The PDK used here is ASAP7 with modified .lib files: the timing, capacitance and power values were changed, while the .lef, .gds and wire RC files are unchanged. All results below are for the modified .lib, and differ from what the original PDK gives.

## config.mk

```make
export PLATFORM = asap7
export DESIGN_NAME = pmc_shift_engine
export DESIGN_NICKNAME = d
export VERILOG_FILES = /design/src/rtl/pmc_shift_engine.sv
export SDC_FILE = /design/constraint.sdc
export NUM_CORES = 2
export LEC_CHECK = 0
export BC_NLDM_LIB_FILES = /design/modified/asap7sc7p5t_AO_RVT_FF_nldm_211120.lib /design/modified/asap7sc7p5t_INVBUF_RVT_FF_nldm_220122.lib /design/modified/asap7sc7p5t_OA_RVT_FF_nldm_211120.lib /design/modified/asap7sc7p5t_SIMPLE_RVT_FF_nldm_211120.lib /design/modified/asap7sc7p5t_SEQ_RVT_FF_nldm_220123.lib
export BUFFER_PORTS_ARGS = -buffer_cell BUFx4_ASAP7_75t_R
export CAP_MARGIN = 25
export CORE_MARGIN = 1
export CORE_UTILIZATION = 30
export CORNER = BC
export DETAILED_ROUTE_END_ITERATION = 6
export PLACE_DENSITY_LB_ADDON = 0.15
export SYNTH_ARGS = -nofsm -noshare
export SYNTH_HDL_FRONTEND = slang
export SYNTH_SLANG_ARGS = --single-unit
```

## constraint.sdc

```tcl
# times in ps, capacitances in fF
create_clock -name clk -period 420 [get_ports clk]
set_input_delay 42 -clock clk [delete_from_list [all_inputs] [get_ports clk]]
set_output_delay 42 -clock clk [all_outputs]
set_load 1 [all_outputs]
```

## src/rtl/pmc_shift_engine.sv

```systemverilog
`default_nettype none
// ============================================================================
//  Module      : pmc_shift_engine
//  Description : Serial shift engine between the PMC register file and the
//                pixel matrix. Shifts CHANNELS parallel words out MSB-first
//                on mtx_din while generating clk_sh, and assembles the matrix
//                return lines into din words.
//  Config macro: PMC_SHIFT_LOOPBACK_EN adds a 'loopback' input that makes
//                capture use mtx_din instead of mtx_dout.
//  Revision    : 1.0 - initial release
// ============================================================================
module pmc_shift_engine #(
   parameter int CHANNELS = 16,
   parameter int WORD_W   = 32,
   parameter int CLK_DIV  = 2
) (
   input  logic                        clk,
   input  logic                        rst_n,
   input  logic                        start,
   input  logic [$clog2(WORD_W)-1:0]   bit_cnt,
   input  logic [CHANNELS*WORD_W-1:0]  dout,
   output logic [CHANNELS*WORD_W-1:0]  din,
   output logic                        busy,
   output logic                        done,
   output logic                        clk_sh,
   output logic [CHANNELS-1:0]         mtx_din,
   input  logic [CHANNELS-1:0]         mtx_dout
`ifdef PMC_SHIFT_LOOPBACK_EN
   ,
   input  logic                        loopback
`endif
);

   // Phase counter spans one clk_sh half-period; bit counter must hold WORD_W.
   localparam int c_PH_W  = $clog2(CLK_DIV + 1);
   localparam int c_BIT_W = $clog2(WORD_W + 1);
   localparam logic [c_PH_W-1:0]  c_PH_LAST = c_PH_W'(CLK_DIV - 1);
   localparam logic [c_BIT_W-1:0] c_WORD_N  = c_BIT_W'(WORD_W);

   typedef enum logic [1:0] {
      S_IDLE = 2'd0,
      S_LOW  = 2'd1,
      S_HIGH = 2'd2,
      S_DONE = 2'd3
   } state_t;

   state_t                     r_state;
   state_t                     w_state_nxt;
   logic [c_PH_W-1:0]          r_phase;
   logic [c_BIT_W-1:0]         r_bits_left;
   logic [WORD_W-1:0]          r_sh  [CHANNELS];
   logic [WORD_W-1:0]          r_cap [CHANNELS];
   logic [CHANNELS*WORD_W-1:0] r_din;

   logic [c_BIT_W-1:0]         w_n;
   logic [c_BIT_W-1:0]         w_shamt;
   logic                       w_phase_end;
   logic                       w_last_bit;
   logic [CHANNELS-1:0]        w_cap_src;

   // Requested length (0 encodes a full word) and the left shift that puts
   // bit N-1 of each word at the shift register MSB.
   assign w_n         = (bit_cnt == '0) ? c_WORD_N : c_BIT_W'(bit_cnt);
   assign w_shamt     = c_WORD_N - w_n;
   assign w_phase_end = (r_phase == c_PH_LAST);
   assign w_last_bit  = (r_bits_left == c_BIT_W'(1));
   assign din         = r_din;

`ifdef PMC_SHIFT_LOOPBACK_EN
   logic r_loopback;

   // Loopback selection is frozen for the whole transfer.
   always_ff @(posedge clk or negedge rst_n) begin
      if (!rst_n)
         r_loopback <= 1'b0;
      else if (r_state == S_IDLE && start)
         r_loopback <= loopback;
   end

   assign w_cap_src = r_loopback ? mtx_din : mtx_dout;
`else
   assign w_cap_src = mtx_dout;
`endif

   // State register.
   always_ff @(posedge clk or negedge rst_n) begin
      if (!rst_n)
         r_state <= S_IDLE;
      else
         r_state <= w_state_nxt;
   end

   // Next-state and Moore outputs; mtx_din only carries data while shifting.
   always_comb begin
      w_state_nxt = r_state;
      busy        = 1'b0;
      done        = 1'b0;
      clk_sh      = 1'b0;
      mtx_din     = '0;
      case (r_state)
         S_IDLE: begin
            if (start)
               w_state_nxt = S_LOW;
         end
         S_LOW: begin
            busy = 1'b1;
            for (int c = 0; c < CHANNELS; c++)
               mtx_din[c] = r_sh[c][WORD_W-1];
            if (w_phase_end)
               w_state_nxt = S_HIGH;
         end
         S_HIGH: begin
            busy   = 1'b1;
            clk_sh = 1'b1;
            for (int c = 0; c < CHANNELS; c++)
               mtx_din[c] = r_sh[c][WORD_W-1];
            if (w_phase_end)
               w_state_nxt = w_last_bit ? S_DONE : S_LOW;
         end
         S_DONE: begin
            done        = 1'b1;
            w_state_nxt = S_IDLE;
         end
         default: w_state_nxt = S_IDLE;
      endcase
   end

   // Half-period phase counter and remaining-bit counter.
   always_ff @(posedge clk or negedge rst_n) begin
      if (!rst_n) begin
         r_phase     <= '0;
         r_bits_left <= '0;
      end else begin
         case (r_state)
            S_IDLE: begin
               r_phase <= '0;
               if (start)
                  r_bits_left <= w_n;
            end
            S_LOW: begin
               r_phase <= w_phase_end ? '0 : r_phase + c_PH_W'(1);
            end
            S_HIGH: begin
               r_phase <= w_phase_end ? '0 : r_phase + c_PH_W'(1);
               if (w_phase_end)
                  r_bits_left <= r_bits_left - c_BIT_W'(1);
            end
            default: begin
               r_phase     <= '0;
               r_bits_left <= '0;
            end
         endcase
      end
   end

   // Output shift registers and capture registers. Capture happens on the
   // edge that raises clk_sh; the next output bit appears on the edge that
   // lowers it, so mtx_din is stable for a full half-period on each side.
   always_ff @(posedge clk or negedge rst_n) begin
      if (!rst_n) begin
         for (int c = 0; c < CHANNELS; c++) begin
            r_sh[c]  <= '0;
            r_cap[c] <= '0;
         end
      end else begin
         if (r_state == S_IDLE && start) begin
            for (int c = 0; c < CHANNELS; c++) begin
               r_sh[c]  <= dout[c*WORD_W +: WORD_W] << w_shamt;
               r_cap[c] <= '0;
            end
         end
         if (r_state == S_LOW && w_phase_end) begin
            for (int c = 0; c < CHANNELS; c++)
               r_cap[c] <= {r_cap[c][WORD_W-2:0], w_cap_src[c]};
         end
         if (r_state == S_HIGH && w_phase_end && !w_last_bit) begin
            for (int c = 0; c < CHANNELS; c++)
               r_sh[c] <= r_sh[c] << 1;
         end
      end
   end

   // Readback words are published only when a transfer completes.
   always_ff @(posedge clk or negedge rst_n) begin
      if (!rst_n) begin
         r_din <= '0;
      end else if (r_state == S_HIGH && w_phase_end && w_last_bit) begin
         for (int c = 0; c < CHANNELS; c++)
            r_din[c*WORD_W +: WORD_W] <= r_cap[c];
      end
   end

endmodule
`default_nettype wire

```

## asap7_excerpts/config.mk

```make
# Excerpt of asap7/config.mk
# The design's config.mk overrides what is set with ?=.
export DONT_USE_CELLS          = *x1p*_ASAP7* *xp*_ASAP7*
export DONT_USE_CELLS          += SDF* ICG*
export IO_PLACER_H             ?= M4
export IO_PLACER_V             ?= M5
export MIN_ROUTING_LAYER       ?= M2
export MIN_CLK_ROUTING_LAYER   ?= M4
export MAX_ROUTING_LAYER       ?= M7
```

## asap7_excerpts/tech.lef

```lef
# Excerpt of asap7/lef/asap7_tech_1x_201209.lef
LAYER M2
  TYPE ROUTING ;
  DIRECTION HORIZONTAL ;
  WIDTH 0.018 ;
  PITCH 0.045 0.036 ;
END M2
LAYER M3
  TYPE ROUTING ;
  DIRECTION VERTICAL ;
  PITCH 0.036 ;
  WIDTH 0.018 ;
END M3
LAYER M4
  TYPE ROUTING ;
  DIRECTION HORIZONTAL ;
  PITCH 0.048 ;
  WIDTH 0.024 ;
END M4
LAYER M5
  TYPE ROUTING ;
  DIRECTION VERTICAL ;
  PITCH 0.048 ;
  WIDTH 0.024 ;
END M5
LAYER M6
  TYPE ROUTING ;
  DIRECTION HORIZONTAL ;
  PITCH 0.064 ;
  WIDTH 0.032 ;
END M6
LAYER M7
  TYPE ROUTING ;
  DIRECTION VERTICAL ;
  PITCH 0.064 ;
  WIDTH 0.032 ;
  TYPE ROUTING ;
  DIRECTION VERTICAL ;
END M7
# Excerpt of asap7/lef/asap7sc7p5t_28_R_1x_220121a.lef
SITE asap7sc7p5t
  CLASS CORE ;
  SIZE 0.054 BY 0.270 ;
END asap7sc7p5t
```

## asap7_excerpts/setRC.tcl

```tcl
# Excerpt of asap7/setRC.tcl
# kohm/um and fF/um, for estimates until the routed wires are extracted.
set_layer_rc -layer M2 -resistance 4.62311E-02 -capacitance 1.84542E-01
set_layer_rc -layer M3 -resistance 3.63251E-02 -capacitance 1.53955E-01
set_layer_rc -layer M4 -resistance 2.03083E-02 -capacitance 1.89434E-01
set_layer_rc -layer M5 -resistance 1.93005E-02 -capacitance 1.71593E-01
set_layer_rc -layer M6 -resistance 1.18619E-02 -capacitance 1.76146E-01
set_layer_rc -layer M7 -resistance 1.25311E-02 -capacitance 1.47030E-01
set_wire_rc -signal -resistance 3.23151E-02 -capacitance 1.73323E-01
set_wire_rc -clock -resistance 5.13971E-02 -capacitance 1.44549E-01
```

## asap7_excerpts/modified/cells.lib

```liberty
/* Modified .lib (not the original ASAP7 values) */
/* Excerpt of the modified library that the flow read. Cells: for some kinds of gate, the type with
   the most total area after synthesis. Some cells of the worst setup path after synthesis are
   included. Some of that path's arcs have their delay table, with only the index points near the
   path's slews and loads. Where several tables fit an arc's edges, the slowest sets its delay;
   tables that set no delay on this path are left out. The other tables are samples, cut to their
   first index points. All files have the units and conditions of the first. Other cells, attributes
   and tables are omitted. */
/* /design/modified/asap7sc7p5t_AO_RVT_FF_nldm_211120.lib (modified) */
library (asap7sc7p5t_AO_RVT_FF_nldm_211120) {
  delay_model : table_lookup;
  capacitive_load_unit (1,ff);
  leakage_power_unit : "1pW";
  time_unit : "1ps";
  voltage_unit : "1V";
  nom_voltage : 0.77;
  lu_table_template (delay_template_7x7_x1) {
    variable_1 : input_net_transition;
    variable_2 : total_output_net_capacitance;
  }
  cell (AO21x1_ASAP7_75t_R) {
    area : 0.08748;
    pin (Y) {
      direction : output;
      function : "(A1 * A2) + (B)";
      timing () {
        related_pin : "B";
        timing_sense : positive_unate;
        timing_type : combinational;
        when : "(!A1 * A2)";
        cell_rise (delay_template_7x7_x1) {
          index_1 ("20, 40");
          index_2 ("0.72, 1.44");
          values ( \
            "14.93, 17.2307", \
            "17.9705, 20.2813" \
          );
        }
      }
    }
    pin (A1) {
      direction : input;
      capacitance : 0.620008;
      rise_capacitance : 0.620008;
      fall_capacitance : 0.611597;
    }
    pin (A2) {
      direction : input;
      capacitance : 0.634173;
      rise_capacitance : 0.634173;
      fall_capacitance : 0.634001;
    }
    pin (B) {
      direction : input;
      capacitance : 0.634463;
      rise_capacitance : 0.626818;
      fall_capacitance : 0.634463;
    }
  }
  cell (AOI21x1_ASAP7_75t_R) {
    area : 0.11664;
    leakage_power () {
      value : 96.9511;
    }
    pin (Y) {
      direction : output;
      function : "(!A1 * !B) + (!A2 * !B)";
    }
    pin (A1) {
      direction : input;
      capacitance : 1.23979;
      rise_capacitance : 1.22328;
      fall_capacitance : 1.23979;
    }
    pin (A2) {
      direction : input;
      capacitance : 1.08977;
      rise_capacitance : 1.08884;
      fall_capacitance : 1.08977;
    }
    pin (B) {
      direction : input;
      capacitance : 1.24162;
      rise_capacitance : 1.24162;
      fall_capacitance : 1.23913;
    }
  }
}
/* /design/modified/asap7sc7p5t_INVBUF_RVT_FF_nldm_220122.lib (modified) */
library (asap7sc7p5t_INVBUF_RVT_FF_nldm_211120) {
  lu_table_template (delay_template_7x7_x1) {
    variable_1 : input_net_transition;
    variable_2 : total_output_net_capacitance;
  }
  cell (BUFx2_ASAP7_75t_R) {
    area : 0.0729;
    leakage_power () {
      value : 213.098;
    }
    pin (Y) {
      direction : output;
      function : "A";
      timing () {
        related_pin : "A";
        timing_sense : positive_unate;
        timing_type : combinational;
        cell_rise (delay_template_7x7_x1) {
          index_1 ("5, 10, 20, 40");
          index_2 ("2.88, 5.76, 11.52, 23.04");
          values ( \
            "20.5983, 26.1758, 36.7294, 57.476", \
            "22.6874, 28.2683, 38.82, 59.5609", \
            "26.3843, 31.951, 42.5012, 63.2569", \
            "31.5302, 37.1154, 47.7662, 68.5309" \
          );
        }
      }
    }
    pin (A) {
      direction : input;
      capacitance : 0.484715;
      rise_capacitance : 0.484715;
      fall_capacitance : 0.484433;
    }
  }
  cell (BUFx3_ASAP7_75t_R) {
    area : 0.08748;
    pin (Y) {
      direction : output;
      function : "A";
      timing () {
        related_pin : "A";
        timing_sense : positive_unate;
        timing_type : combinational;
        cell_rise (delay_template_7x7_x1) {
          index_1 ("5, 10, 20");
          index_2 ("2.88, 5.76, 11.52");
          values ( \
            "18.0482, 21.9892, 29.2172", \
            "20.0975, 24.0236, 31.2412", \
            "23.7932, 27.7364, 34.8956" \
          );
        }
      }
    }
    pin (A) {
      direction : input;
      capacitance : 0.582551;
      rise_capacitance : 0.582427;
      fall_capacitance : 0.582551;
    }
  }
  cell (INVx1_ASAP7_75t_R) {
    area : 0.04374;
    leakage_power () {
      value : 62.2969;
    }
    pin (Y) {
      direction : output;
      function : "!A";
      timing () {
        related_pin : "A";
        timing_sense : negative_unate;
        timing_type : combinational;
        cell_rise (delay_template_7x7_x1) {
          index_1 ("5, 10, 20");
          index_2 ("0.72, 1.44");
          values ( \
            "5.25102, 7.24765", \
            "6.74533, 8.94786", \
            "8.86007, 11.7857" \
          );
        }
      }
    }
    pin (A) {
      direction : input;
      capacitance : 0.704227;
      rise_capacitance : 0.704188;
      fall_capacitance : 0.704227;
    }
  }
}
/* /design/modified/asap7sc7p5t_OA_RVT_FF_nldm_211120.lib (modified) */
library (asap7sc7p5t_OA_RVT_FF_nldm_211120) {
  lu_table_template (delay_template_7x7_x1) {
    variable_1 : input_net_transition;
    variable_2 : total_output_net_capacitance;
  }
  power_lut_template (power_template_7x7_x1) {
    variable_1 : input_transition_time;
    variable_2 : total_output_net_capacitance;
  }
  cell (OA211x2_ASAP7_75t_R) {
    area : 0.11664;
    leakage_power () {
      value : 169.2;
    }
    pin (Y) {
      direction : output;
      function : "(A1 * B * C) + (A2 * B * C)";
      internal_power () {
        related_pin : "C";
        when : "(!A1 * A2 * B)";
        rise_power (power_template_7x7_x1) {
          index_1 ("5, 10, 20");
          index_2 ("1.44, 2.88, 5.76");
          values ( \
            "0.406343, 0.416966, 0.433316", \
            "0.402575, 0.412838, 0.429329", \
            "0.397898, 0.406568, 0.411625" \
          );
        }
      }
    }
    pin (A1) {
      direction : input;
      capacitance : 0.638576;
      rise_capacitance : 0.633234;
      fall_capacitance : 0.638576;
    }
    pin (A2) {
      direction : input;
      capacitance : 0.673094;
      rise_capacitance : 0.672679;
      fall_capacitance : 0.673094;
    }
    pin (B) {
      direction : input;
      capacitance : 0.51568;
      rise_capacitance : 0.51568;
      fall_capacitance : 0.507743;
    }
    pin (C) {
      direction : input;
      capacitance : 0.527768;
      rise_capacitance : 0.527768;
      fall_capacitance : 0.518188;
    }
  }
  cell (OA21x2_ASAP7_75t_R) {
    area : 0.10206;
    pin (Y) {
      direction : output;
      function : "(A1 * B) + (A2 * B)";
      timing () {
        related_pin : "A1";
        timing_sense : positive_unate;
        timing_type : combinational;
        cell_rise (delay_template_7x7_x1) {
          index_1 ("20, 40");
          index_2 ("1.44, 2.88");
          values ( \
            "24.9012, 28.0353", \
            "30.039, 33.2516" \
          );
        }
      }
    }
    pin (A1) {
      direction : input;
      capacitance : 0.729661;
      rise_capacitance : 0.719942;
      fall_capacitance : 0.729661;
    }
    pin (A2) {
      direction : input;
      capacitance : 0.765218;
      rise_capacitance : 0.765218;
      fall_capacitance : 0.765137;
    }
    pin (B) {
      direction : input;
      capacitance : 0.750859;
      rise_capacitance : 0.750859;
      fall_capacitance : 0.742517;
    }
  }
  cell (OA31x2_ASAP7_75t_R) {
    area : 0.2187;
    pin (Y) {
      direction : output;
      function : "(A1 * B1) + (A2 * B1) + (A3 * B1)";
      timing () {
        related_pin : "A2";
        timing_sense : positive_unate;
        timing_type : combinational;
        cell_rise (delay_template_7x7_x1) {
          index_1 ("10, 20, 40");
          index_2 ("1.44, 2.88");
          values ( \
            "25.7389, 29.1401", \
            "29.409, 32.767", \
            "35.538, 38.9576" \
          );
        }
      }
    }
    pin (A1) {
      direction : input;
      capacitance : 1.15269;
      rise_capacitance : 1.1313;
      fall_capacitance : 1.15269;
    }
    pin (A2) {
      direction : input;
      capacitance : 1.15778;
      rise_capacitance : 1.139;
      fall_capacitance : 1.15778;
    }
    pin (A3) {
      direction : input;
      capacitance : 1.36725;
      rise_capacitance : 1.36725;
      fall_capacitance : 1.36538;
    }
    pin (B1) {
      direction : input;
      capacitance : 0.656274;
      rise_capacitance : 0.656274;
      fall_capacitance : 0.647395;
    }
  }
}
/* /design/modified/asap7sc7p5t_SIMPLE_RVT_FF_nldm_211120.lib (modified) */
library (asap7sc7p5t_SIMPLE_RVT_FF_nldm_250407) {
  lu_table_template (delay_template_7x7) {
    variable_1 : input_net_transition;
    variable_2 : total_output_net_capacitance;
  }
  power_lut_template (power_template_7x7) {
    variable_1 : input_transition_time;
    variable_2 : total_output_net_capacitance;
  }
  cell (AND3x1_ASAP7_75t_R) {
    area : 0.08748;
    cell_leakage_power : 98.0131;
    leakage_power () {
      value : 98.0131;
    }
    pin (Y) {
      direction : output;
      function : "(A * B * C)";
      internal_power () {
        related_pin : "C";
        rise_power (power_template_7x7) {
          index_1 ("5, 10");
          index_2 ("0.72, 1.44");
          values ( \
            "0.49249, 0.505864", \
            "0.477968, 0.491198" \
          );
        }
      }
    }
    pin (A) {
      direction : input;
      capacitance : 0.672922;
      rise_capacitance : 0.671995;
      fall_capacitance : 0.672922;
    }
    pin (B) {
      direction : input;
      capacitance : 0.63082;
      rise_capacitance : 0.63082;
      fall_capacitance : 0.619314;
    }
    pin (C) {
      direction : input;
      capacitance : 0.66478;
      rise_capacitance : 0.66478;
      fall_capacitance : 0.652482;
    }
  }
  cell (AND4x1_ASAP7_75t_R) {
    area : 0.10206;
    pin (Y) {
      direction : output;
      function : "(A * B * C * D)";
      timing () {
        related_pin : "A";
        timing_sense : positive_unate;
        timing_type : combinational;
        cell_rise (delay_template_7x7) {
          index_1 ("20, 40");
          index_2 ("0.72, 1.44, 2.88");
          values ( \
            "22.5553, 25.3975, 30.166", \
            "26.3015, 29.1974, 34.1042" \
          );
        }
      }
    }
    pin (A) {
      direction : input;
      capacitance : 0.677318;
      rise_capacitance : 0.67608;
      fall_capacitance : 0.677318;
    }
    pin (B) {
      direction : input;
      capacitance : 0.632275;
      rise_capacitance : 0.632275;
      fall_capacitance : 0.621415;
    }
    pin (C) {
      direction : input;
      capacitance : 0.630474;
      rise_capacitance : 0.630474;
      fall_capacitance : 0.618651;
    }
    pin (D) {
      direction : input;
      capacitance : 0.648958;
      rise_capacitance : 0.648958;
      fall_capacitance : 0.636383;
    }
  }
  cell (NAND2x1_ASAP7_75t_R) {
    area : 0.08748;
    cell_leakage_power : 135.092;
    leakage_power () {
      value : 135.092;
    }
    pin (Y) {
      direction : output;
      function : "(!A) + (!B)";
      timing () {
        related_pin : "A";
        timing_sense : negative_unate;
        timing_type : combinational;
        cell_rise (delay_template_7x7) {
          index_1 ("5, 10, 20");
          index_2 ("0.72, 1.44");
          values ( \
            "8.84063, 11.1232", \
            "10.7091, 13.0053", \
            "14.0155, 16.7476" \
          );
        }
      }
    }
    pin (A) {
      direction : input;
      capacitance : 1.04661;
      rise_capacitance : 1.04661;
      fall_capacitance : 1.01395;
    }
    pin (B) {
      direction : input;
      capacitance : 1.04813;
      rise_capacitance : 1.04657;
      fall_capacitance : 1.04813;
    }
  }
  cell (NOR2x1_ASAP7_75t_R) {
    area : 0.08748;
    cell_leakage_power : 54.13;
    leakage_power () {
      value : 54.13;
    }
    pin (Y) {
      direction : output;
      function : "(!A * !B)";
      timing () {
        related_pin : "A";
        timing_sense : negative_unate;
        timing_type : combinational;
        cell_rise (delay_template_7x7) {
          index_1 ("5, 10, 20");
          index_2 ("0.72, 1.44");
          values ( \
            "6.6585, 8.51233", \
            "7.85451, 9.76751", \
            "9.39535, 11.6762" \
          );
        }
      }
    }
    pin (A) {
      direction : input;
      capacitance : 0.969602;
      rise_capacitance : 0.936948;
      fall_capacitance : 0.969602;
    }
    pin (B) {
      direction : input;
      capacitance : 0.982729;
      rise_capacitance : 0.982729;
      fall_capacitance : 0.980985;
    }
  }
  cell (OR3x1_ASAP7_75t_R) {
    area : 0.08748;
    cell_leakage_power : 120.131;
    leakage_power () {
      value : 120.131;
    }
    pin (Y) {
      direction : output;
      function : "(A) + (B) + (C)";
      timing () {
        related_pin : "A";
        timing_sense : positive_unate;
        timing_type : combinational;
        cell_rise (delay_template_7x7) {
          index_1 ("5, 10");
          index_2 ("0.72, 1.44, 2.88");
          values ( \
            "8.58756, 10.3768, 13.7306", \
            "9.79729, 11.5888, 14.949" \
          );
        }
      }
    }
    pin (A) {
      direction : input;
      capacitance : 0.699454;
      rise_capacitance : 0.699454;
      fall_capacitance : 0.69814;
    }
    pin (B) {
      direction : input;
      capacitance : 0.65611;
      rise_capacitance : 0.643562;
      fall_capacitance : 0.65611;
    }
    pin (C) {
      direction : input;
      capacitance : 0.691507;
      rise_capacitance : 0.677484;
      fall_capacitance : 0.691507;
    }
  }
  cell (TIEHIx1_ASAP7_75t_R) {
    area : 0.04374;
    cell_leakage_power : 1.80753;
    leakage_power () {
      value : 1.80753;
    }
    pin (H) {
      direction : output;
      function : "1";
    }
  }
  cell (XNOR2x2_ASAP7_75t_R) {
    area : 0.16038;
    cell_leakage_power : 197.587;
    leakage_power () {
      value : 197.587;
    }
    pin (Y) {
      direction : output;
      function : "(A * B) + (!A * !B)";
      timing () {
        related_pin : "A";
        timing_sense : non_unate;
        timing_type : combinational;
        cell_rise (delay_template_7x7) {
          index_1 ("5, 10, 20");
          index_2 ("1.44, 2.88, 5.76");
          values ( \
            "24.675, 27.3732, 32.2175", \
            "26.0499, 28.7546, 33.5939", \
            "28.4564, 31.1575, 36.0094" \
          );
        }
      }
    }
    pin (A) {
      direction : input;
      capacitance : 1.14717;
      rise_capacitance : 1.14038;
      fall_capacitance : 1.14717;
    }
    pin (B) {
      direction : input;
      capacitance : 1.0752;
      rise_capacitance : 1.0752;
      fall_capacitance : 0.97331;
    }
  }
}
/* /design/modified/asap7sc7p5t_SEQ_RVT_FF_nldm_220123.lib (modified) */
library (asap7sc7p5t_SEQ_RVT_FF_nldm_220123) {
  lu_table_template (delay_template_7x7) {
    variable_1 : input_net_transition;
    variable_2 : total_output_net_capacitance;
  }
  power_lut_template (passive_power_template_7x1) {
    variable_1 : input_transition_time;
  }
  cell (DFFASRHQNx1_ASAP7_75t_R) {
    area : 0.37908;
    leakage_power () {
      value : 341.301;
    }
    pin (QN) {
      direction : output;
      function : "IQN";
      timing () {
        related_pin : "CLK";
        timing_sense : non_unate;
        timing_type : rising_edge;
        cell_rise (delay_template_7x7) {
          index_1 ("5, 10");
          index_2 ("0.72, 1.44");
          values ( \
            "56.8936, 62.3327", \
            "59.2269, 64.6815" \
          );
        }
      }
    }
    pin (CLK) {
      direction : input;
      capacitance : 0.452837;
      rise_capacitance : 0.452837;
      fall_capacitance : 0.452662;
      internal_power () {
        when : "(!D * !RESETN * !SETN * !QN)";
        rise_power (passive_power_template_7x1) {
          index_1 ("5, 10");
          values ( \
            "0.518475, 0.510973" \
          );
        }
      }
    }
    pin (D) {
      direction : input;
      capacitance : 0.561086;
      rise_capacitance : 0.561086;
      fall_capacitance : 0.55846;
    }
    pin (RESETN) {
      direction : input;
      capacitance : 0.722618;
      rise_capacitance : 0.722618;
      fall_capacitance : 0.720273;
    }
    pin (SETN) {
      direction : input;
      capacitance : 1.04801;
      rise_capacitance : 1.0459;
      fall_capacitance : 1.04801;
    }
    ff (IQN,IQNN) {
      clear : "!SETN";
      clocked_on : "CLK";
      next_state : "!D";
      preset : "!RESETN";
    }
  }
}
```

The following results are with the modified .lib, not the original.
== The excerpt's cells in the synthesized netlist ==
{| class="wikitable"
|+ Instances and area
! library cell !! count !! area (sq um)
|-
| DFFASRHQNx1 || 1546 || 586.058
|-
| OA211x2 || 1037 || 120.956
|-
| AND3x1 || 814 || 71.209
|-
| BUFx2 || 963 || 70.203
|-
| OR3x1 || 750 || 65.610
|-
| AOI21x1 || 513 || 59.836
|-
| OA21x2 || 413 || 42.151
|-
| INVx1 || 962 || 42.078
|-
| AO21x1 || 391 || 34.205
|-
| BUFx3 || 45 || 3.937
|-
| OA31x2 || 18 || 3.937
|-
| NAND2x1 || 43 || 3.762
|-
| AND4x1 || 21 || 2.143
|-
| NOR2x1 || 18 || 1.575
|-
| XNOR2x2 || 5 || 0.802
|-
| TIEHIx1 || 1 || 0.044
|-
| types not in the excerpt (27) || 2099 || 266.552
|-
| all cells || 9639 || 1375.054
|}

== Slew, load and delay along the worst setup path after synthesis ==
Ideal clock, no wire load.

* Path kind: register to register
* Launch clock arrival: 0.0 ps

{| class="wikitable"
|+ Arc by arc
! library cell !! timing arc !! transitions !! input slew (ps) !! output load (fF) !! cell delay (ps) !! arrival at the output (ps)
|-
| DFFASRHQNx1 || CLK->QN || rise->rise || 0.0 || 0.48 || 52.8 || 52.8
|-
| BUFx2 || A->Y || rise->rise || 18.2 || 4.36 || 28.6 || 81.4
|-
| AND4x1 || A->Y || rise->rise || 21.9 || 1.96 || 27.5 || 108.9
|-
| AND3x1 || C->Y || rise->rise || 18.1 || 0.58 || 18.1 || 126.9
|-
| BUFx3 || A->Y || rise->rise || 9.0 || 6.56 || 24.6 || 151.6
|-
| OA21x2 || A1->Y || rise->rise || 22.1 || 0.58 || 23.6 || 175.1
|-
| BUFx3 || A->Y || rise->rise || 8.3 || 4.07 || 21.0 || 196.1
|-
| BUFx3 || A->Y || rise->rise || 15.5 || 7.29 || 28.0 || 224.1
|-
| BUFx2 || A->Y || rise->rise || 24.2 || 5.81 || 33.1 || 257.3
|-
| AO21x1 || B->Y || rise->rise || 27.8 || 1.14 || 17.5 || 274.7
|-
| OA31x2 || A2->Y || rise->rise || 11.4 || 0.56 || 24.2 || 298.9
|}

* Arrival: 298.9 ps
* Data required time: 397.1 ps
* Path slack: 98.2 ps

The following results are with the modified .lib, not the original.
==> results.py <==
metrics = {
    "floorplan": {
        "initial_utilization_pct": 30.1,
        "die_area_um2": 4860,
        "io_pins": 1067,
        "num_rows": 250,
        "coreArea_um2": 4570,
        "die_h_um": 69.7,
        "die_x_um": 69.7,
    },
    "synthesis": {
        "ys.flop_type": "DFFASRHQNx1",
        "synth_top_area_share_pct": 42.6,
        "synth-compound-area-share_pct": 33.6,
        "yosys-top-cells-count": "DFFASRHQNx1 (1,546), OA211x2 (1,037), BUFx2 (963)",
        "synthSimpleGateAreaFrac_pct": 15.2,
        "synth_fa_ha_area_share_pct": 0,
        "ys_types": 43,
        "synth-seq-area-share_pct": 42.6,
        "avgSynthCellArea_um2": 0.143,
        "synth-seq-cells": 1546,
        "synth_cells": 9639,
        "synth.most_common_cell": "DFFASRHQNx1",
        "synthesis.area_um2": 1380,
        "yosys_warnings": 1,
        "synthArstFlopShare_pct": 100,
        "yosys.area.top_type": "DFFASRHQNx1",
        "synthXorXnorAreaFrac_pct": 0.0944,
        "synth_comb_area_leader": "compound AO/OA/AOI/OAI gates",
        "synth_area_leaders": "DFFASRHQNx1 (43%), OA211x2 (8.8%), OAI22x1 (5.6%), AND3x1 (5.2%), BUFx2 (5.1%)",
    },
    "place": {
        "hpwlAfterDp_um": 39900,
        "placed_cell_area_um2": 1560,
        "gp_congestion": 0.655,
        "pre_cts_ws_ps": 33.9,
        "port_buffers": 1066,
        "dpl.cell_count": 12500,
    },
    "clock_network": {
        "htreeDepth": 3,
        "clock_latency_ps": 133,
        "cts.clk_slew.worst_paths_ps": 18,
        "cts_tree": "done",
        "root_buffer": "BUFx16f",
        "clock_tree.buffer_depth": 4,
        "cts_sinks": 1546,
        "cts_buffers": 98,
    },
    "worst_setup_path": {
        "r2r_slack_ps": 2,
        "crit_type": "reg -> reg",
        "worst_setup_path_end_kind": "flip-flop",
        "max_stage_delay_ps": 82,
        "crit_slowest_cell": "DFFASRHQNx1",
        "cp_top_family": "buffers and inverters",
        "cp.arrival_ps": 522,
        "path_buf_inv": 4,
        "startpoint_type": "flip-flop",
        "crit_path_frequent_cell": "BUFx2",
        "critical_path.cell_chain": "AND4x1 > AND3x4 > OA211x2 > BUFx3 > AND3x1 > BUFx2 > AO221x1 > BUFx2 > AO21x1 > BUFx2",
        "crit_fanout": 22,
        "critPathRequiredTime_ps": 524,
    },
    "sta": {
        "finClkSkew_ps": 13.2,
        "setup_tns_ps": 0,
        "rsz0062_at_grt": "no",
        "hold_viol_final": 0,
        "slew_headroom_pct": -12.7,
        "slew_viol_final": 36,
        "period_needed_ps": 418,
        "worstMarginPinSlew_ps": 361,
        "fin_ws_ps": 2.10,
        "holdWs_ps": 13.5,
        "max_freq_mhz": 2390,
        "fin_crit_sh_pct": 99.5,
        "finalSetupViolCount": 0,
    },
    "grt": {
        "grt_pass1_vias": 106000,
        "track_usage_pct": 12.7,
        "grt_pass1_wl_um": 75300,
        "gr-total-overflow": 0,
        "grt_max_degree": 100,
    },
    "layout": {
        "fillCellCount": 22400,
        "drive_above_1_share_pct": 44.0,
        "design_area_um2": 1730,
        "final_cells": 14200,
        "area_delta_synth_final_pct": 25.5,
        "nets": 13900,
        "diodes": 0,
    },
    "route": {
        "drt_wl_total_um": 54200,
        "wl_per_cell_um": 3.81,
        "wirelength_m2_um": 21100,
        "route.m3.wl_um": 23400,
        "dr.pass1.iters": 6,
        "dr_total_vias": 127000,
        "antenna_left": 0,
        "viasPerCell": 8.91,
        "first_iter_violations": 4010,
        "dr_wl_m4_um": 8330,
        "drcViolationCount": 0,
    },
    "run": {
        "maxCapViolCount": 0,
    },
    "run_status": {
        "violations": "max-slew violations",
        "status": "finished with violations",
    },
    "worst_hold_path": {
        "hp-class": "in -> async",
    },
    "pwr": {
        "peakVddDrop_mv": 7.67,
        "leakage_nw": 1670,
        "powerDensity_nw_per_um2": 21500,
    },
}
==> cell families after synthesis <==
logic type,Yosys count
other,1
AO/OA/AOI/OAI,3732
XOR/XNOR,8
AND/OR/NAND/NOR,2376
flip-flops,1546
buffers and inverters,1976
==> stage by stage <==
step | utilization, % | total power [mW]
finish | 37.8 | 37.2
global route | 37.8 | 38.0
CTS | 37.8 | 37.2
detailed placement | 34.2 | 27.6
global placement | 34.2 | 27.6
floorplan | - | 22.2
==> registers in the layout, indices dropped and copies added, names as in the netlist <==
name         count
r_phase          2
r_cap          512
r_bits_left      6
r_state          2
din            512
r_sh           512
==> power by group <==
group	internal, mW	leakage [nW]	switching [mW]	total [mW]
sequential	11.1	292	1.60	12.7
clock	6.43	126	2.02	8.44
combinational	9.86	1250	6.16	16.0
total	27.4	1670	9.78	37.2
==> layout make-up <==
| cell class | count | area [um^2] | area share, % |
|---|---|---|---|
| clock buffers | 138 | 48.6 | 2.81 |
| repair buffers | 3138 | 283 | 16.4 |
| clock inverters | 38 | 3.92 | 0.227 |
| tie cells | 1546 | 67.6 | 3.92 |
| well taps | 752 | 21.9 | 1.27 |
| inverters | 963 | 42.2 | 2.45 |
| multi-input cells | 6116 | 673 | 39.0 |
| flip-flops and latches | 1546 | 586 | 34.0 |
==> cells in the final DEF, fill, tap and decap left out, types with 17 or more instances in the layout <==
| master | netlist | routed |
|---|---|---|
| AND2x2 | 194 | 192 |
| AND3x1 | 814 | 812 |
| AND4x1 | 21 | 20 |
| AO21x1 | 391 | 389 |
| AO221x1 | 191 | 191 |
| AO222x2 | 185 | 185 |
| AO22x1 | 41 | 41 |
| AO32x1 | 106 | 106 |
| AOI21x1 | 513 | 513 |
| AOI22x1 | 41 | 41 |
| BUFx2 | 963 | 1548 |
| BUFx24 | 0 | 98 |
| BUFx3 | 45 | 297 |
| BUFx4 | 0 | 1063 |
| BUFx6f | 3 | 241 |
| DFFASRHQNx1 | 1546 | 1546 |
| INVx1 | 962 | 961 |
| INVx3 | 0 | 17 |
| NAND2x1 | 43 | 40 |
| NOR2x1 | 18 | 17 |
| OA211x2 | 1037 | 1037 |
| OA21x2 | 413 | 413 |
| OA222x2 | 23 | 23 |
| OA22x2 | 105 | 105 |
| OA31x2 | 18 | 18 |
| OA33x2 | 75 | 75 |
| OAI21x1 | 37 | 37 |
| OAI22x1 | 531 | 531 |
| OR2x2 | 525 | 524 |
| OR3x1 | 750 | 749 |
| TIEHIx1 | 1 | 1546 |
==> worst paths after layout <==
path | startpoint | cells after the start | end
setup / recovery | r_bits_left[4] | 10 | r_sh[218]
hold / removal | rst_n | 5 | r_sh[466]
setup reg to reg | r_bits_left[4] | 10 | r_sh[218]
hold reg to reg | r_cap[51] | 1 | r_cap[52]
max in group asynchronous | rst_n | 9 | r_sh[191]
min in group clk | dout[28] | 5 | r_sh[511]
==> per-layer routing <==
layer  GRT usage (%)  vias to the layer above  part of all wire (%)
M7             0.133                        -                  0.12
M1                 -                    41600                     -
M6            0.0744                       20                 0.096
M5              2.03                       44                   2.5
M2              32.2                    72500                    39
M4              6.02                      982                    15
M3              22.7                    11700                    43
==> repair_timing <==
action / 4_1_cts / 5_1_grt
endpoints found under the hold margin: 1704 / 0
hold buffers: 1531 / 0
setup buffers: 7 / 0
setup endpoints to repair: 17 / 12
pin swaps: 1 / 1
==> worst min-delay path: stages <==
cell,delay (ps)
BUFx2,13
BUFx2,16
BUFx2,17
BUFx12,24
BUFx6f,45
Note: power is estimated with default switching activity, not from simulation.
